[config.mk]
export PLATFORM = asap7
export DESIGN_NAME = block_mover
export DESIGN_NICKNAME = d
export VERILOG_FILES = /design/src/rtl/block_mover.sv
export SDC_FILE = /design/constraint.sdc
export NUM_CORES = 1
export LEC_CHECK = 0
export BUFFER_PORTS_ARGS = -buffer_cell BUFx2_ASAP7_75t_R
export CORE_ASPECT_RATIO = 2
export CORE_UTILIZATION = 30
export CORNER = WC
export DETAILED_ROUTE_END_ITERATION = 6
export PLACE_DENSITY = 0.61
export SLEW_MARGIN = 10
export SYNTH_ARGS = -nofsm -noshare
export SYNTH_HDL_FRONTEND = slang
export SYNTH_SLANG_ARGS = --single-unit
export TNS_END_PERCENT = 30
[constraint.sdc]
# times in ps, capacitances in fF
create_clock -name clk -period 830 [get_ports clk]
set_input_delay 0 -clock clk [delete_from_list [all_inputs] [get_ports clk]]
set_output_delay 0 -clock clk [all_outputs]
set_load 1 [all_outputs]
[src/rtl/block_mover.sv]
// block_mover: initiator side of the move-check handshake.
// Holds the falling block's position (b_x, b_y) and rotation. It accepts one
// move command at a time, starts the move checker with a one-cycle run pulse,
// waits for the checker's done pulse, then commits or discards the move.
// A timeout guards against a checker that never answers.
//
// Ports:
//   clk, rst_n                    clock, asynchronous active-low reset
//   move_req_valid/ready/move_req command handshake from game control
//   chk_run, chk_req_move         checker start pulse and command under test
//   chk_done, chk_can_move        checker completion and verdict
//   chk_move_x, chk_move_y        signed 2-bit offsets applied on commit
//   b_x, b_y, b_rotation          block state (signed position)
//   resp_valid/ok/err             one-cycle outcome pulse to game control
//   landed, game_over             rejected DOWN / rejected APPEAR indications
module block_mover #(
  parameter int COL_W   = 4,
  parameter int ROW_W   = 5,
  parameter int SPAWN_X = 3,
  parameter int SPAWN_Y = 0,
  parameter int TIMEOUT = 63
) (
  input  logic                    clk,
  input  logic                    rst_n,
  input  logic                    move_req_valid,
  input  logic [2:0]              move_req,
  output logic                    move_req_ready,
  output logic                    chk_run,
  output logic [2:0]              chk_req_move,
  input  logic                    chk_done,
  input  logic                    chk_can_move,
  input  logic [1:0]              chk_move_x,
  input  logic [1:0]              chk_move_y,
  output logic signed [COL_W:0]   b_x,
  output logic signed [ROW_W:0]   b_y,
  output logic [1:0]              b_rotation,
  output logic                    resp_valid,
  output logic                    resp_ok,
  output logic                    resp_err,
  output logic                    landed,
  output logic                    game_over
);

  localparam logic [2:0] MOVE_LEFT   = 3'd1;
  localparam logic [2:0] MOVE_RIGHT  = 3'd2;
  localparam logic [2:0] MOVE_DOWN   = 3'd3;
  localparam logic [2:0] MOVE_ROTATE = 3'd4;
  localparam logic [2:0] MOVE_APPEAR = 3'd5;

  localparam int CNT_W = (TIMEOUT < 2) ? 1 : $clog2(TIMEOUT + 1);
  localparam logic [CNT_W-1:0] TIMEOUT_VAL = CNT_W'(TIMEOUT);
  localparam logic signed [COL_W:0] SPAWN_X_VAL = (COL_W+1)'(SPAWN_X);
  localparam logic signed [ROW_W:0] SPAWN_Y_VAL = (ROW_W+1)'(SPAWN_Y);

  typedef enum logic [1:0] {S_IDLE, S_RUN, S_WAIT, S_RESP} state_t;

  state_t                  state_q, state_d;
  logic                    chk_run_q, chk_run_d;
  logic [2:0]              req_q, req_d;
  logic signed [COL_W:0]   b_x_q, b_x_d;
  logic signed [ROW_W:0]   b_y_q, b_y_d;
  logic [1:0]              rot_q, rot_d;
  logic                    resp_valid_q, resp_valid_d;
  logic                    resp_ok_q, resp_ok_d;
  logic                    resp_err_q, resp_err_d;
  logic                    landed_q, landed_d;
  logic                    game_over_q, game_over_d;
  logic [CNT_W-1:0]        cnt_q, cnt_d;

  logic                    req_legal;
  logic signed [COL_W:0]   dx;
  logic signed [ROW_W:0]   dy;

  assign req_legal = move_req inside {MOVE_LEFT, MOVE_RIGHT, MOVE_DOWN,
                                      MOVE_ROTATE, MOVE_APPEAR};
  assign dx = {{(COL_W-1){chk_move_x[1]}}, chk_move_x};
  assign dy = {{(ROW_W-1){chk_move_y[1]}}, chk_move_y};

  always_comb begin
    state_d      = state_q;
    chk_run_d    = 1'b0;
    req_d        = req_q;
    b_x_d        = b_x_q;
    b_y_d        = b_y_q;
    rot_d        = rot_q;
    resp_valid_d = 1'b0;
    resp_ok_d    = 1'b0;
    resp_err_d   = 1'b0;
    landed_d     = 1'b0;
    game_over_d  = 1'b0;
    cnt_d        = cnt_q;

    case (state_q)
      S_IDLE: begin
        if (move_req_valid) begin
          req_d = move_req;
          if (req_legal) begin
            state_d   = S_RUN;
            chk_run_d = 1'b1;
            if (move_req == MOVE_APPEAR) begin
              b_x_d = SPAWN_X_VAL;
              b_y_d = SPAWN_Y_VAL;
              rot_d = '0;
            end
          end else begin
            // Illegal code bypasses the checker entirely.
            state_d      = S_RESP;
            resp_valid_d = 1'b1;
            resp_err_d   = 1'b1;
          end
        end
      end
      S_RUN: begin
        // chk_done may still be asserted from a previous scan; ignore it here.
        cnt_d   = '0;
        state_d = S_WAIT;
      end
      S_WAIT: begin
        if (chk_done) begin
          state_d      = S_RESP;
          resp_valid_d = 1'b1;
          if (chk_can_move) begin
            resp_ok_d = 1'b1;
            if (req_q != MOVE_APPEAR) begin
              b_x_d = b_x_q + dx;
              b_y_d = b_y_q + dy;
            end
            if (req_q == MOVE_ROTATE) rot_d = rot_q + 2'd1;
          end else begin
            landed_d    = (req_q == MOVE_DOWN);
            game_over_d = (req_q == MOVE_APPEAR);
          end
        end else begin
          cnt_d = cnt_q + 1'b1;
          if (cnt_d == TIMEOUT_VAL) begin
            state_d      = S_RESP;
            resp_valid_d = 1'b1;
            resp_err_d   = 1'b1;
          end
        end
      end
      S_RESP: state_d = S_IDLE;
      default: state_d = S_IDLE;
    endcase
  end

  always_ff @(posedge clk or negedge rst_n) begin
    if (!rst_n) begin
      state_q      <= S_IDLE;
      chk_run_q    <= 1'b0;
      req_q        <= '0;
      b_x_q        <= SPAWN_X_VAL;
      b_y_q        <= SPAWN_Y_VAL;
      rot_q        <= '0;
      resp_valid_q <= 1'b0;
      resp_ok_q    <= 1'b0;
      resp_err_q   <= 1'b0;
      landed_q     <= 1'b0;
      game_over_q  <= 1'b0;
      cnt_q        <= '0;
    end else begin
      state_q      <= state_d;
      chk_run_q    <= chk_run_d;
      req_q        <= req_d;
      b_x_q        <= b_x_d;
      b_y_q        <= b_y_d;
      rot_q        <= rot_d;
      resp_valid_q <= resp_valid_d;
      resp_ok_q    <= resp_ok_d;
      resp_err_q   <= resp_err_d;
      landed_q     <= landed_d;
      game_over_q  <= game_over_d;
      cnt_q        <= cnt_d;
    end
  end

  assign move_req_ready = (state_q == S_IDLE);
  assign chk_run        = chk_run_q;
  assign chk_req_move   = req_q;
  assign b_x            = b_x_q;
  assign b_y            = b_y_q;
  assign b_rotation     = rot_q;
  assign resp_valid     = resp_valid_q;
  assign resp_ok        = resp_ok_q;
  assign resp_err       = resp_err_q;
  assign landed         = landed_q;
  assign game_over      = game_over_q;

endmodule

### After elaboration in Yosys (flattened, before gate mapping)

Index checks and enable logic that the tools add are counted.

| storage, ports and cells | value |
|---|---|
| flip-flop bits (word level) | 30 |
| input port bits | 12 |
| output and inout port bits | 23 |
| logic and storage cells | 94 |

| cells by class | value |
|---|---|
| $add $sub $neg | 4 |
| eq/ne operators | 22 |
| muxes and demuxes | 47 |
| reductions and logical operators | 9 |

Operator list:

| cell | number |
|---|---|
| two-way mux 6 bit | 7 |
| two-way mux 5 bit | 6 |
| one-hot mux 6 bit (2 select lines) | 2 |
| two-way mux 2 bit | 10 |
| two-way mux 1 bit | 17 |
| AND reduction 7 bit | 2 |
| equality test 3 bit, second input constant | 4 |
| inequality test 2 bit, second input constant | 6 |
| one-hot mux 5 bit (2 select lines) | 1 |
| equality test 3 x 2 -> 1 bit, second input constant | 3 |
| one-hot mux 2 bit (4 select lines) | 1 |
| adder 6 x 1 -> 6 bit, second input constant | 1 |
| adder 6 x 2 -> 6 bit | 1 |
| equality test 6 bit, second input constant | 1 |
| inequality test 3 bit, second input constant | 2 |
| AND reduction 2 bit | 3 |
| adder 5 x 2 -> 5 bit | 1 |
| nonzero test 5 bit | 1 |
| equality test 2 bit, second input constant | 2 |
| inequality test 2 x 1 -> 1 bit, second input constant | 2 |
| one-hot mux 1 bit (2 select lines) | 2 |
| one-hot mux 2 bit (2 select lines) | 1 |
| nonzero test 2 bit | 2 |
| equality test 3 x 1 -> 1 bit, second input constant | 1 |
| 3 further kinds | 3 |

### Logic depth before layout (Yosys ltp)

Gate-level depths: netlist of run 1.

| depth | value |
|---|---|
| depth after elaboration | 5 |
| mapped depth | 8 |
| mapped depth without buffers | 8 |

### Worst setup path before layout of run 1

Ideal clock, no wire load.

| path | value |
|---|---|
| kind | register to register |
| from | register b_y_q[0] (netlist: b_y[0]) |
| to | register b_y_q[4] (netlist: b_y[4]) |
| setup time | 42.0 ps |
| data arrival time | 380.8 ps |
| data required time | 788.0 ps |
| slack | 407.2 ps |
| cell stages (with the launch flop) | 9 |
| path buffers | 0 |
| clock period less this slack | 422.8 ps |
| cell sequence | DFFASRHQNx1 -> INVx1 -> AND2x2 -> FAx1 -> AND4x1 -> INVx1 -> AND2x2 -> XNOR2x2 -> OAI22x1 |

| on the way | value |
|---|---|
| word-level cells in the longest chain between the ends | 5 |

Ends and longest elaborated chain:

| item | RTL line | RTL |
|---|---|---|
| from (decl) | 61 | `logic signed [ROW_W:0] b_y_q, b_y_d;` |
| from (signal assigned) | 166 | `b_y_q <= b_y_d;` |
| adder 6 x 2 -> 6 bit | 126 | `b_y_d = b_y_q + dy;` |
| two-way mux 6 bit | 124 | `if (req_q != MOVE_APPEAR) begin` |
| two-way mux 6 bit | 122 | `if (chk_can_move) begin` |
| two-way mux 6 bit | 119 | `if (chk_done) begin` |
| one-hot mux 6 bit (2 select lines) | 93 | `case (state_q)` |

Every way passes these cells. The select of a mux whose other input is x is not followed.
A chain may end at the register's enable or synchronous reset.

### Worst setup path in the final report of run 1

| path | value |
|---|---|
| from | register state_q[0] |
| to | register b_x_q[4] (netlist: b_x[4]) |

| on the way | value |
|---|---|
| word-level cells in the longest chain between the ends | 3 |
| elaborated cells between the ends (all ways) | 11 |
| classes of those cells | eq/ne: 7; mux: 1; reduce/logical: 3 |

Ends and longest elaborated chain:

| item | RTL line | RTL |
|---|---|---|
| from (decl) | 57 | `state_t state_q, state_d;` |
| from (signal assigned) | 162 | `state_q <= state_d;` |
| equality test 2 bit or logical NOT 2 bit (tied branches) | 93 |  |
| inequality test 2 bit (no source line) (tied with other cells) | - |  |
| AND reduction 7 bit (no source line) | - |  |
| to (signal assigned) | 152 | `b_x_q <= SPAWN_X_VAL;` |
| to (signal assigned) | 165 | `b_x_q <= b_x_d;` |
| to (decl) | 60 | `logic signed [COL_W:0] b_x_q, b_x_d;` |

Several ways; a longest one is shown, not always the timed one.

==> metrics list, run 1 <==
- Total of endpoints with negative setup slack in the final report: 0
- Post-synth ARST share: 100.0%
- Number of standard cells after synthesis: 198
- Global-route total usage across every layer: 5.037%
- Cell family with the largest share of critical-path delay: simple AND/OR/NAND/NOR gates
- The flow ran to the end, and the final reports show no timing, DRC or antenna violations.
* Post-CTS setup buffer count: 0
* Area of all placed cells without fillers: about 35 µm²
- Achievable Freq: 2.067 GHz
- Worst-case headroom to the max-slew limit: 41.47%
- Worst Skew: 4.755 ps
- The most common cell in the synthesized netlist is INVx1.
- The setup path with the least slack is of type flip-flop to flip-flop.
- Ratio of final minimum period to clock period: 58.29%
* Most used standard cells in the synthesized netlist: 40 x INVx1, 30 x DFFASRHQNx1, 16 x AO21x1
* Post-CTS resize count: 0
- The die covers 132.8 µm².
- Chip width: 8.663 µm
- Slowest stage cell, crit path: DFFASRHQNx1
- #FFs+latches synth: 30
- In this run the worst path has a maximum fanout of 13.
* Crit-path cells: AND3x2 > AND4x1 > OA222x2 > XNOR2x2 > NOR2x1
- Clock slew at reported path FFs: 30 ps
- For this run, design rule violations remaining after detail routing come to 0.
- Summing every instance area after synthesis gives ~27 µm².
* Largest net degree at the start of global routing: 29
- After floorplanning, the core was sized to cover 87.16 µm².
* # hold bufs at CTS: 17
- Most common flop cell mapped by yosys: DFFASRHQNx1
* Power density over cell area: around 4700 nW/µm²
* H-tree levels: 2
- RSZ-0062 raised after global routing: false
- Maximum buffer depth of the clock tree: 2
* Post-DR wirelength/cell: 1.368 µm
- Endpoint class of the critical path: flip-flop
- For this run, the number of Yosys warnings is 1.
- Final hold analysis gives a worst-case slack of 3.706 ps.
- The count of endpoints failing hold in the final timing report was 0.
- Placed instance area: around 33 µm²
- The final route contains 2,021 vias.
- Max-cap check violation count: 0
- Final core occ: between 30% and 40%
* CTS root buffer: BUFx4
- Summed over all layers, the routed wires come to 517 µm.
- The share of the Yosys chip area taken by registers is 42.69%.
- Fraction of synthesized cell area taken by the top area cell type: 42.69%
- Routability-driven placement congestion ratio: around 0.52
* Required time of the critical path: 878 ps
* Maximum vdd drop: 0.0007942 V
- A synthesized cell averages about 0.13 µm².
* Arrival time reported for the critical path endpoint: 531 ps
- Drt via density: ~5.3
* Cell types with the largest area share after synthesis: DFFASRHQNx1 43%, INVx1 6.6%, AO21x1 5.3%
- Starting DRT DRC Count: 62
- The total count of max-transition violations in the final report was 0.
* Number of buffers inserted during clock tree synthesis: 5
- For this design, the sink count on the clock tree is 30.
- Of the cells placed in the final design, the portion with a size suffix greater than 1 is 35.36%.
- The initial utilization of the core area, before any placement, comes to 30.56%.
- Clock insertion delay at the later pin of the skew report: 78 ps
- Area growth from synthesis to layout: 30.87%
- Final sum of negative setup slack: 0 ps
* Tightest Pin Transition: 187.3 ps
* Highest cell delay on the worst timing path: 145 ps
* Number of ports placed on the die boundary: 35
* Post-synthesis cell type count: 30
- After floorplanning, the core was divided into between 40 and 50 placement rows.
* Die height: ~15 µm
- Min-delay worst type: input port to flip-flop
- Summed over all nets, the half-perimeter wirelength after detailed placement is between 300 and 400 µm.
- Final worst path period need: a little under 500 ps
* Fin nets: 293
* Area used by sequential logic in the layout: 11.37 µm²
- Cell taking the most area after synthesis: DFFASRHQNx1
- Startpoint class of the critical path: flip-flop
- Overflow after GRT: 0
- Summing all multi-input logic gate instances after layout gives 12.76 µm².
- Final antenna diode count: 0
- Buf+Inv Stages, Crit Path: 0
- The first global-routing pass estimated ~850 µm of wire.
- For this run, the detailed router's first-pass iteration total came to 2.
- Number of I/O port buffers: 34
* Via count of the first global-routing pass: 1,830
- Leakage power figure: between 300 and 400 nW
- Clock tree from TritonCTS: done
- After filler insertion, the fill cell instance count of the layout stands at 452.
* Count of nets left with antenna violations after detail routing: 0
==> kinds of logic after synthesis <==
| kind of cell | share of synthesized area, % |
|---|---|
| other | 0.1642 |
| and+or+nand+nor | 19.59 |
| adders and majority gates | 1.533 |
| DFF | 42.69 |
| AOI/OAI and AO/OA | 21.95 |
| buffers and inverters | 9.250 |
| xor gates and xnor gates | 4.817 |
==> metrics by stage <==
step,std cells,power [mW],setup slack (ps)
after floorplan,227,0.1186,407.2
after global placement,352,0.1355,361.0
after detailed placement,352,0.1364,353.4
after CTS,377,0.1653,348.5
after global routing,378,0.1720,332.2
final,378,0.1641,346.2
==> layout make-up <==
type | count | area share [%]
Multi-Input combinational cell | 119 | 36.60
Sequential cell | 30 | 32.62
Timing Repair Buffer | 52 | 10.87
Tap cell | 98 | 8.197
Inverter | 41 | 5.186
Tie cell | 30 | 3.764
Clock buffer | 8 | 2.760
==> state kept, by name (all words and copies together), names as in the netlist <==
name          flops
resp_valid        1
chk_run           1
resp_ok           1
chk_req_move      3
resp_err          1
landed            1
b_x               5
game_over         1
state_q           2
b_rotation        2
cnt_q             6
b_y               6
==> path summary, 6_finish.rpt <==
path / from / slack (ps) / endpoint / cells after the start
max in group asynchronous: rst_n / 714 / cnt_q[2]$_DFFE_PN0P_ / 6
max: state_q[0]$_DFFE_PN0P_ / 346 / b_x[4]$_DFFE_PN0P_ / 5
max reg2reg: state_q[0]$_DFFE_PN0P_ / 346 / b_x[4]$_DFFE_PN0P_ / 5
min: chk_move_y[0] / 4 / b_y[0]$_DFFE_PN0P_ / 4
min in group asynchronous: rst_n / 21 / b_x[1]$_DFFE_PN1P_ / 6
min reg2reg: b_y[1]$_DFFE_PN0P_ / 94 / b_y[1]$_DFFE_PN0P_ / 1
==> placed cells by master (no fill, tap or decap), types with 2 or more instances in the layout <==
cell	Yosys	final
OA21x2	7	7
NAND2x1	6	6
TIEHIx1	1	30
DFFASRHQNx1	30	30
OR4x1	4	4
FAx1	2	2
OR5x1	3	3
OAI21x1	8	8
AO221x1	2	2
AND3x1	10	10
NOR2x1	10	10
OR3x1	8	8
OAI22x1	2	2
BUFx4	0	5
AND4x1	5	5
AND2x2	10	10
OA211x2	8	8
BUFx2	5	53
AOI21x1	2	2
OA22x2	2	2
AO21x1	16	16
XOR2x2	3	3
INVx1	40	40
XNOR2x2	5	5
AO32x1	2	2
==> worst min-delay path: stages <==
cell    delay, ps
BUFx2          23
BUFx2          32
AND4x1         25
AO21x1         26
==> power breakdown <==
part | leakage [nW] | internal, mW | switching [mW]
Combinational | 244 | 0.0387 | 0.0376
Sequential | 63.1 | 0.0454 | 0.0144
Clock | 16.7 | 0.0165 | 0.0111
==> per-layer routing <==
metal	share of wire, %	GRT usage (%)	routed length [µm]	vias to the layer above
M7	0	0	0	-
M6	0	0	0	0
M5	2.7	2.023	14	0
M4	9.3	2.120	48	16
M3	47	9.451	244	87
M2	41	11.14	210	1123
M1	-	-	-	795
Note: power is estimated with default switching activity, not from simulation.
==> inputs of run 2 (changes only) <==
--- a/config.mk
+++ b/config.mk
@@ -5,12 +5,13 @@
 export SDC_FILE = /design/constraint.sdc
 export NUM_CORES = 1
 export LEC_CHECK = 0
+export ABC_AREA = 1
 export BUFFER_PORTS_ARGS = -buffer_cell BUFx2_ASAP7_75t_R
 export CORE_ASPECT_RATIO = 2
 export CORE_UTILIZATION = 30
 export CORNER = WC
 export DETAILED_ROUTE_END_ITERATION = 6
-export PLACE_DENSITY = 0.61
+export PLACE_DENSITY = 0.62
 export SLEW_MARGIN = 10
 export SYNTH_ARGS = -nofsm -noshare
 export SYNTH_HDL_FRONTEND = slang
==> constraint.sdc (replaced) <==
# times in ps, capacitances in fF
create_clock -name clk -period 430 [get_ports clk]
set_input_delay 0 -clock clk [delete_from_list [all_inputs] [get_ports clk]]
set_output_delay 0 -clock clk [all_outputs]
set_load 1 [all_outputs]
==> run 2 against run 1 <==
  * Largest power group unchanged
  * Worst hold slack lost 0.67 ps
  * Synthesized area up 7.8%
  * Sequential share of layout area down 2.7 points
  * Combinational power increased to 2.7 times the previous value
  * Highest routed layer unchanged
  * Utilization up 1.0 points
  * Via count shrank 2.8%
  * Synthesized cell count up 5.6%
  * Clock-buffer cell count fell by 1
  * Sequential cell count unchanged
  * Critical endpoint is now cnt_q[5]$_DFFE_PN0P_
  * Clock skew increased by 0.56 ps
  * Cell count up 6.6%
==> metrics list, run 2 <==
- Clock insertion delay at the later pin of the skew report: 80 ps (+2 ps)
* Post-route DRC violation count: 0 (unchanged)
- Final worst path period need: 416.2 ps (-67.58 ps)
- The maximum resistive drop on vdd came to 0.001518 V (+91%).
- Fin nets: 316 (+7.8%)
- M4 Routed Length: 26 µm (-46%)
- The remaining antenna violation count came to 0 (unchanged).
* Reg-to-reg startpoint: state_q[0]$_DFFE_PN0P_
- Drt first pass iters: 2 (unchanged)
- The pin slew with the least headroom to its limit came to 190.9 ps (+3.643 ps).
- Number of standard cells after synthesis: 209 (+5.6%)
- Number of buffers inserted during clock tree synthesis: 5 (unchanged)
- The path depth of the worst reg2reg path was 6 (+1).
* Kind of critical path: flip-flop to flip-flop
- The count of endpoints failing hold in the final timing report came to 0 (unchanged).
- Worst hold path endpoint: b_y[0]$_DFFE_PN0P_
- Startpoint class of the critical path: flip-flop
* Post-CTS resize count: 0 (unchanged)
- Routability-driven placement congestion ratio: 0.5144 (-0.79%)
* Most used standard cells in the synthesized netlist: 45 x INVx1, 30 x DFFASRHQNx1, 22 x NAND2x1
* RSZ-0062 raised after global routing: false
- Amount of wire on M3 after detailed routing: 341 µm (+40%)
- Chip width: 8.917 µm (+2.9%)
- Sum of routed wire segments on M2: 157 µm (-25%)
- Post-CTS setup buffer count: 0 (unchanged)
- The starting density of the core was 31.01% (+0.45 points).
- Via count: 1,964 (-2.8%)
- Clock tree from TritonCTS: done
- First-pass GRT wire length: 921 µm (+8.1%)
* Final core occ: 41.01% (+1.0 points)
- Final Max Tran Viols: 0 (unchanged)
- The number of antenna cells inserted is 0 (unchanged).
* CTS root buffer: BUFx4
- Cell types with the largest area share after synthesis: DFFASRHQNx1 40%, INVx1 6.9%, NAND2x1 6.7%
- The total number of H-tree levels came to 2 (unchanged).
* Post-synth ARST share: 100.0% (unchanged)
- The number of max-cap violations was 0 (unchanged).
* Total of endpoints with negative setup slack in the final report: 0 (unchanged)
- The share of the cycle needed by the critical path after routing was 96.80% (+39 points).
* Drt via density: 4.873 (-8.8%)
- Netlist area before placement: 28.71 µm² (+7.8%)
- Final sum of negative setup slack: 0 ps (unchanged)
- Most frequent cells in the layout: 60 x BUFx2, 45 x INVx1, 30 x DFFASRHQNx1, 30 x TIEHIx1, 22 x NAND2x1
- The data required time at the worst endpoint came to 478 ps (-400 ps).
- Cell taking the most area after synthesis: DFFASRHQNx1
* Worst Skew: 5.311 ps (+0.5552 ps)
* Post-synthesis cell type count: 32 (+6.7%)
- The count of standard-cell rows was 50 (+2.0%).
- The starting DRC count in detailed routing is 20 (-68%).
* Clock slew at reported path FFs: 32 ps (+3 ps)
- Arrival time reported for the critical path endpoint: 464 ps (-67 ps)
- Result of the run: complete, no violations
- The aggregate global-route resource usage was 5.315% (+0.28 points).
- Half-perimeter wire length after placement: 457.6 µm (+18%)
- Fraction of synthesized cell area taken by the top area cell type: 39.61% (-3.1 points)
- The maximum number of pins on one net before global-route repair is 29 (unchanged).
* #FFs+latches synth: 30 (unchanged)
- Fraction of the yosys area taken by sequential cells: 39.61% (-3.1 points)
* Crit Reg-Reg Endpoint: cnt_q[5]$_DFFE_PN0P_
- Endpoint class of the critical path: flip-flop
- Die Outline Area: 141.2 µm² (+6.3%)
* Min-delay worst type: input port to flip-flop
* R2R Setup Slk: 14 ps (-332 ps)
- Among all flip-flop cells after synthesis, the most frequent one is DFFASRHQNx1.
- Area growth from synthesis to layout: 32.25%
- Maximum buffer depth of the clock tree: 2 (unchanged)
* Routed wire length: 552 µm (+6.8%)
- The library cell used most frequently in the layout, excluding fill and tap cells, is BUFx2.
* Power density over cell area: 9778 nW/µm² (+110%)
- Syn avg cell area: 0.1374 µm² (+2.1%)
- Largest fanout on the critical path: 9 (-4)
- Overflow after GRT: 0 (unchanged)
- In this run the most critical hold path is launched from chk_move_y[0].
- Count of clock tree sinks: 30 (unchanged)
- The vertical extent of the die was 15.83 µm (+3.3%).
- Syn. warnings: 1 (unchanged)
* Number of I/O port buffers: 34 (unchanged)
- Via count of the first global-routing pass: 2,068 (+13%)
* Worst-case headroom to the max-slew limit: 40.33% (-1.1 points)
* Dominant cell by count in the synthesized netlist: INVx1
* Proportion of layout cells with a drive suffix above 1: 34.98% (-0.37 points)
* Leakage power figure: 357.2 nW (+10%)
* Post-DR wirelength/cell: 1.370 µm (+0.15%)
- The achievable clock frequency is 2.403 GHz (+16%).
* # fillers: 514 (+14%)
- The core footprint came to 92.58 µm² (+6.2%).
- Cell depth of the worst hold path: 5 (+1)
- The number of hold buffers added after CTS is 21 (+4).
- The number of top-level pins came to 35 (unchanged).
==> run 2: worst max-delay path by stage <==
stage               slack, ps                   start                         to  cells after the start
CTS                        15  state_q[0]$_DFFE_PN0P_       cnt_q[5]$_DFFE_PN0P_                      6
global placement           20  state_q[0]$_DFFE_PN0P_  b_rotation[0]$_DFFE_PN0P_                      6
finish                     14  state_q[0]$_DFFE_PN0P_       cnt_q[5]$_DFFE_PN0P_                      6
global route                4  state_q[0]$_DFFE_PN0P_       cnt_q[5]$_DFFE_PN0P_                      6
detailed placement         17  state_q[0]$_DFFE_PN0P_       cnt_q[5]$_DFFE_PN0P_                      6
floorplan                  27      b_x[0]$_DFFE_PN1P_         b_x[4]$_DFFE_PN0P_                      9
==> run 2: cell families after synthesis <==
kind of cell / after synthesis / synth area share [%]
xor gates and xnor gates: 13 / 7.263
DFF: 30 / 39.61
adders and majority gates: 2 / 1.422
and+or+nand+nor: 67 / 24.78
other: 1 / 0.1524
AOI/OAI and AO/OA: 44 / 17.88
buffers and inverters: 52 / 8.888
==> run 2: through the flow <==
step	hold slack, ps	area, µm²	total power, mW	cells	worst slack (ps)
2_1_floorplan	-42.84	29.98	0.2738	238	26.74
3_3_place_gp	49.25	35.44	0.3152	374	19.65
3_5_place_dp	49.93	35.44	0.3165	374	16.95
4_1_cts	1.280	37.97	0.3753	403	15.49
5_1_grt	3.548	37.97	0.3881	403	3.702
6_report	3.038	37.97	0.3712	403	13.77
==> run 2: area by class of cell <==
class / count / area, µm² / area share (%)
clock buffer: 7 / 0.9185 / 2.419
clock inverter: 1 / 0.07290 / 0.1920
inverter: 49 / 2.260 / 5.952
multi-input combinational: 126 / 14.74 / 38.82
sequential: 30 / 11.37 / 29.95
tap: 100 / 2.916 / 7.680
tie: 30 / 1.312 / 3.456
timing repair buffer: 60 / 4.374 / 11.52
==> run 2: critical path, stage by stage (launching register included) <==
cell and delay [ps]:
DFFASRHQNx1 142, INVx4 30, NOR2x2 41, NAND2x1 51
INVx1 40, AO32x1 61, OAI21x1 21
==> run 2: power by group <==
part	switching (mW)	total (mW)	internal [mW]
clock	0.0233	0.0556	0.0323
combinational	0.115	0.207	0.0916
sequential	0.0249	0.109	0.0841
total	0.163	0.371	0.208
==> run 2: layer usage <==
metal	global-route usage, %	share of wire, %
M2	7.969	28
M3	13.21	62
M4	1.604	4.7
M5	2.613	4.7
M6	0	0
M7	0	0
==> inputs of run 3 (changes only) <==
--- a/config.mk
+++ b/config.mk
@@ -10,6 +10,7 @@
 export CORE_ASPECT_RATIO = 2
 export CORE_UTILIZATION = 30
 export CORNER = WC
+export CTS_BUF_LIST = BUFx16f_ASAP7_75t_R
 export DETAILED_ROUTE_END_ITERATION = 6
 export PLACE_DENSITY = 0.62
 export SLEW_MARGIN = 10
==> run 3 against run 2 <==
  * Maximum frequency increased by 0.62%
  * Die area unchanged
  * Sequential share of layout area up 0.29 points
  * Wire length down 1.4%
  * Power grew 9.8%
  * Cell count down 4.0%
  * First-iteration DRC count grew 5.0%
  * Setup slack better by 2.6 ps
  * Sequential power about the same
  * Combinational power about the same
  * Critical path depth did not move
  * Design area is 0.96% lower
  * Critical path type unchanged
  * Highest routed layer unchanged
==> metrics list, run 3 (synthesized netlist as in run 2, its figures left out) <==
* Leakage power figure: 361.3 nW (+1.2%)
- The via count of the first global-routing pass is 1,992 (-3.7%).
- The average vias per placed instance was 4.984 (+2.3%).
* Total of endpoints with negative setup slack in the final report: 0 (unchanged)
- The portion of total power attributed to the clock network came to 22.9% (+7.9 points).
* Fin nets: 300 (-5.1%)
- Net switching power of the design: 0.1683 mW (+3.4%)
- Start point of the critical path: state_q[0]$_DFFE_PN0P_
* Count of clock tree sinks: 30 (unchanged)
- Crit-path cells: INVx4 > NOR2x2 > NAND2x1 > INVx1 > AO32x1 > OAI21x1
* Chip width: 8.917 µm (unchanged)
- The number of vias after detailed routing is 1,929 (-1.8%).
- Drt first pass iters: 2 (unchanged)
* Commonest non-fill, non-tap cell in the layout: INVx1
- Post-route DRC violation count: 0 (unchanged)
* Number of ports placed on the die boundary: 35 (unchanged)
* Reg-to-reg startpoint: state_q[0]$_DFFE_PN0P_
- The placer congestion estimate was 0.5144 (unchanged).
* Routed wire length: 544 µm (-1.4%)
- Proportion of layout cells with a drive suffix above 1: 31.36% (-3.6 points)
- The aggregate global-route resource usage is 5.218% (-0.097 points).
- STA classifies the critical path startpoint as a flip-flop.
- Maximum vdd drop: 0.002490 V (+64%)
- RSZ-0062 raised after global routing: false
* Min-delay worst type: input port to flip-flop
* Portion of total power attributed to sequential cells: 26.9% (-2.5 points)
- Share of total power consumed by net switching: 41.29% (-2.6 points)
- Highest cell delay on the worst timing path: 136 ps (-6 ps)
- The total power was 0.4075 mW (+9.8%).
* Largest net degree at the start of global routing: 31 (+6.9%)
- The core footprint came to 92.58 µm² (unchanged).
* Clock tree from TritonCTS: done
* Worst Skew: 2.588 ps (-2.723 ps)
* Cell family with the largest share of critical-path delay: flip-flops
- The worst relative slew slack is 30.93% (-9.4 points).
- Final antenna diode count: 0 (unchanged)
- Largest fanout on the critical path: 9 (unchanged)
* Post-DR wirelength/cell: 1.406 µm (+2.6%)
* Area growth from synthesis to layout: 30.98%
* Arrival time reported for the critical path endpoint: 434 ps (-30 ps)
* Half-perimeter wire length after placement: 457.6 µm (unchanged)
* Result of the run: complete, no violations
* First-pass GRT wire length: 896 µm (-2.7%)
- Most frequent cells in the layout: 45 x INVx1, 44 x BUFx2, 30 x DFFASRHQNx1, 30 x TIEHIx1, 22 x NAND2x1
- CTS root buffer: BUFx16f
- H-tree levels: 2 (unchanged)
- Int Power: 0.2389 mW (+15%)
- The power density over cell area was 10,840 nW/µm² (+11%).
* Final worst path period need: 413.6 ps (-2.579 ps)
* Maximum buffer depth of the clock tree: 2 (unchanged)
* Clock insertion delay at the later pin of the skew report: 55 ps (-25 ps)
- Required time of the critical path: 450 ps (-28 ps)
- Final Max Tran Viols: 0 (unchanged)
* Ratio of final minimum period to clock period: 96.20% (-0.60 points)
- Initial standard-cell utilization of the core: 31.01% (unchanged)
- Final sum of negative setup slack: 0 ps (unchanged)
- Starting DRT DRC Count: 21 (+5.0%)
* # fillers: 500 (-2.7%)
- The number of buffers added for setup after CTS came to 0 (unchanged).
- The tightest hold margin was 5.398 ps (+2.359 ps).
- Achievable Freq: 2.418 GHz (+0.62%)
* Post-CTS resize count: 0 (unchanged)
- Max-cap check violation count: 0 (unchanged)
- The worst setup path is captured at a flip-flop.
- The pin slew with the least headroom to its limit was 221.0 ps (+30.09 ps).
* Kind of critical path: flip-flop to flip-flop
* Combinational cell fraction of total power: 50.1% (-5.5 points)
* Cell row count: 50 (unchanged)
- Slowest stage cell, crit path: DFFASRHQNx1
- Worst Hold Launch: chk_can_move
* # hold bufs at CTS: 5 (-76%)
- The vertical extent of the die is 15.83 µm (unchanged).
- Count of nets left with antenna violations after detail routing: 0 (unchanged)
* Buf+Inv Stages, Crit Path: 2 (unchanged)
* Number of I/O port buffers: 34 (unchanged)
- The post-CTS clock slew at the launch and capture registers of the worst setup and hold paths is 13 ps (-19 ps).
* Die Outline Area: 141.2 µm² (unchanged)
- The count of endpoints failing hold in the final timing report is 0 (unchanged).
- The final global-route overflow total came to 0 (unchanged).
- Number of buffers inserted during clock tree synthesis: 5 (unchanged)
[run 3: worst register-to-register path: cells and delay by family, from the launching register on]
kind	cells	stage delay, ps
simple gates	2	92
buf+inv	2	69
compound gates	2	82
flops	1	136
[run 3: metal layers]
metal	global-route usage, %	part of all wire (%)	routed length [µm]	up-vias
M7	0	0	0	-
M6	0	0	0	0
M5	2.672	5.0	27	0
M4	1.783	5.3	29	29
M3	12.86	61	334	60
M2	7.672	28	154	1067
M1	-	-	-	773
[run 3: worst paths after layout]
kind	end	slack, ps	cells past startpoint
setup / recovery	cnt_q[5]$_DFFE_PN0P_	16	6
hold / removal	game_over$_DFF_PN0_	5	3
setup reg to reg	cnt_q[5]$_DFFE_PN0P_	16	6
hold reg to reg	cnt_q[5]$_DFFE_PN0P_	88	1
max in group asynchronous	b_x[1]$_DFFE_PN1P_	322	2
min in group asynchronous	chk_req_move[2]$_DFFE_PN0P_	6	2
[run 3: stage by stage]
| step | instance area, µm² | utilization (%) | setup WS (ps) | cells |
|---|---|---|---|---|
| 4_1_cts | 37.60 | 40.61 | 16.42 | 387 |
| 6_report | 37.60 | 40.61 | 16.35 | 387 |
| 3_3_place_gp | 35.44 | 38.28 | 19.65 | 374 |
| 3_5_place_dp | 35.44 | 38.28 | 16.95 | 374 |
| 2_1_floorplan | 29.98 | - | 26.74 | 238 |
| 5_1_grt | 37.60 | 40.61 | 3.944 | 387 |
[run 3: layout make-up]
class	instances	area (µm²)	share of cell area, %
timing repair buffer	44	3.208	8.530
inverter	49	2.260	6.010
sequential	30	11.37	30.24
clock inverter	3	0.1895	0.5041
tap	100	2.916	7.755
multi-input combinational	126	14.74	39.20
clock buffer	5	1.604	4.265
tie	30	1.312	3.490
[run 3: power groups by stage]
stage	registers (mW)	logic (mW)	clock network, mW
after floorplan	0.109	0.165	0
after CTS	0.110	0.207	0.0952
after detailed placement	0.111	0.206	0
after global placement	0.111	0.204	0
after global routing	0.112	0.216	0.0972
final	0.110	0.204	0.0934
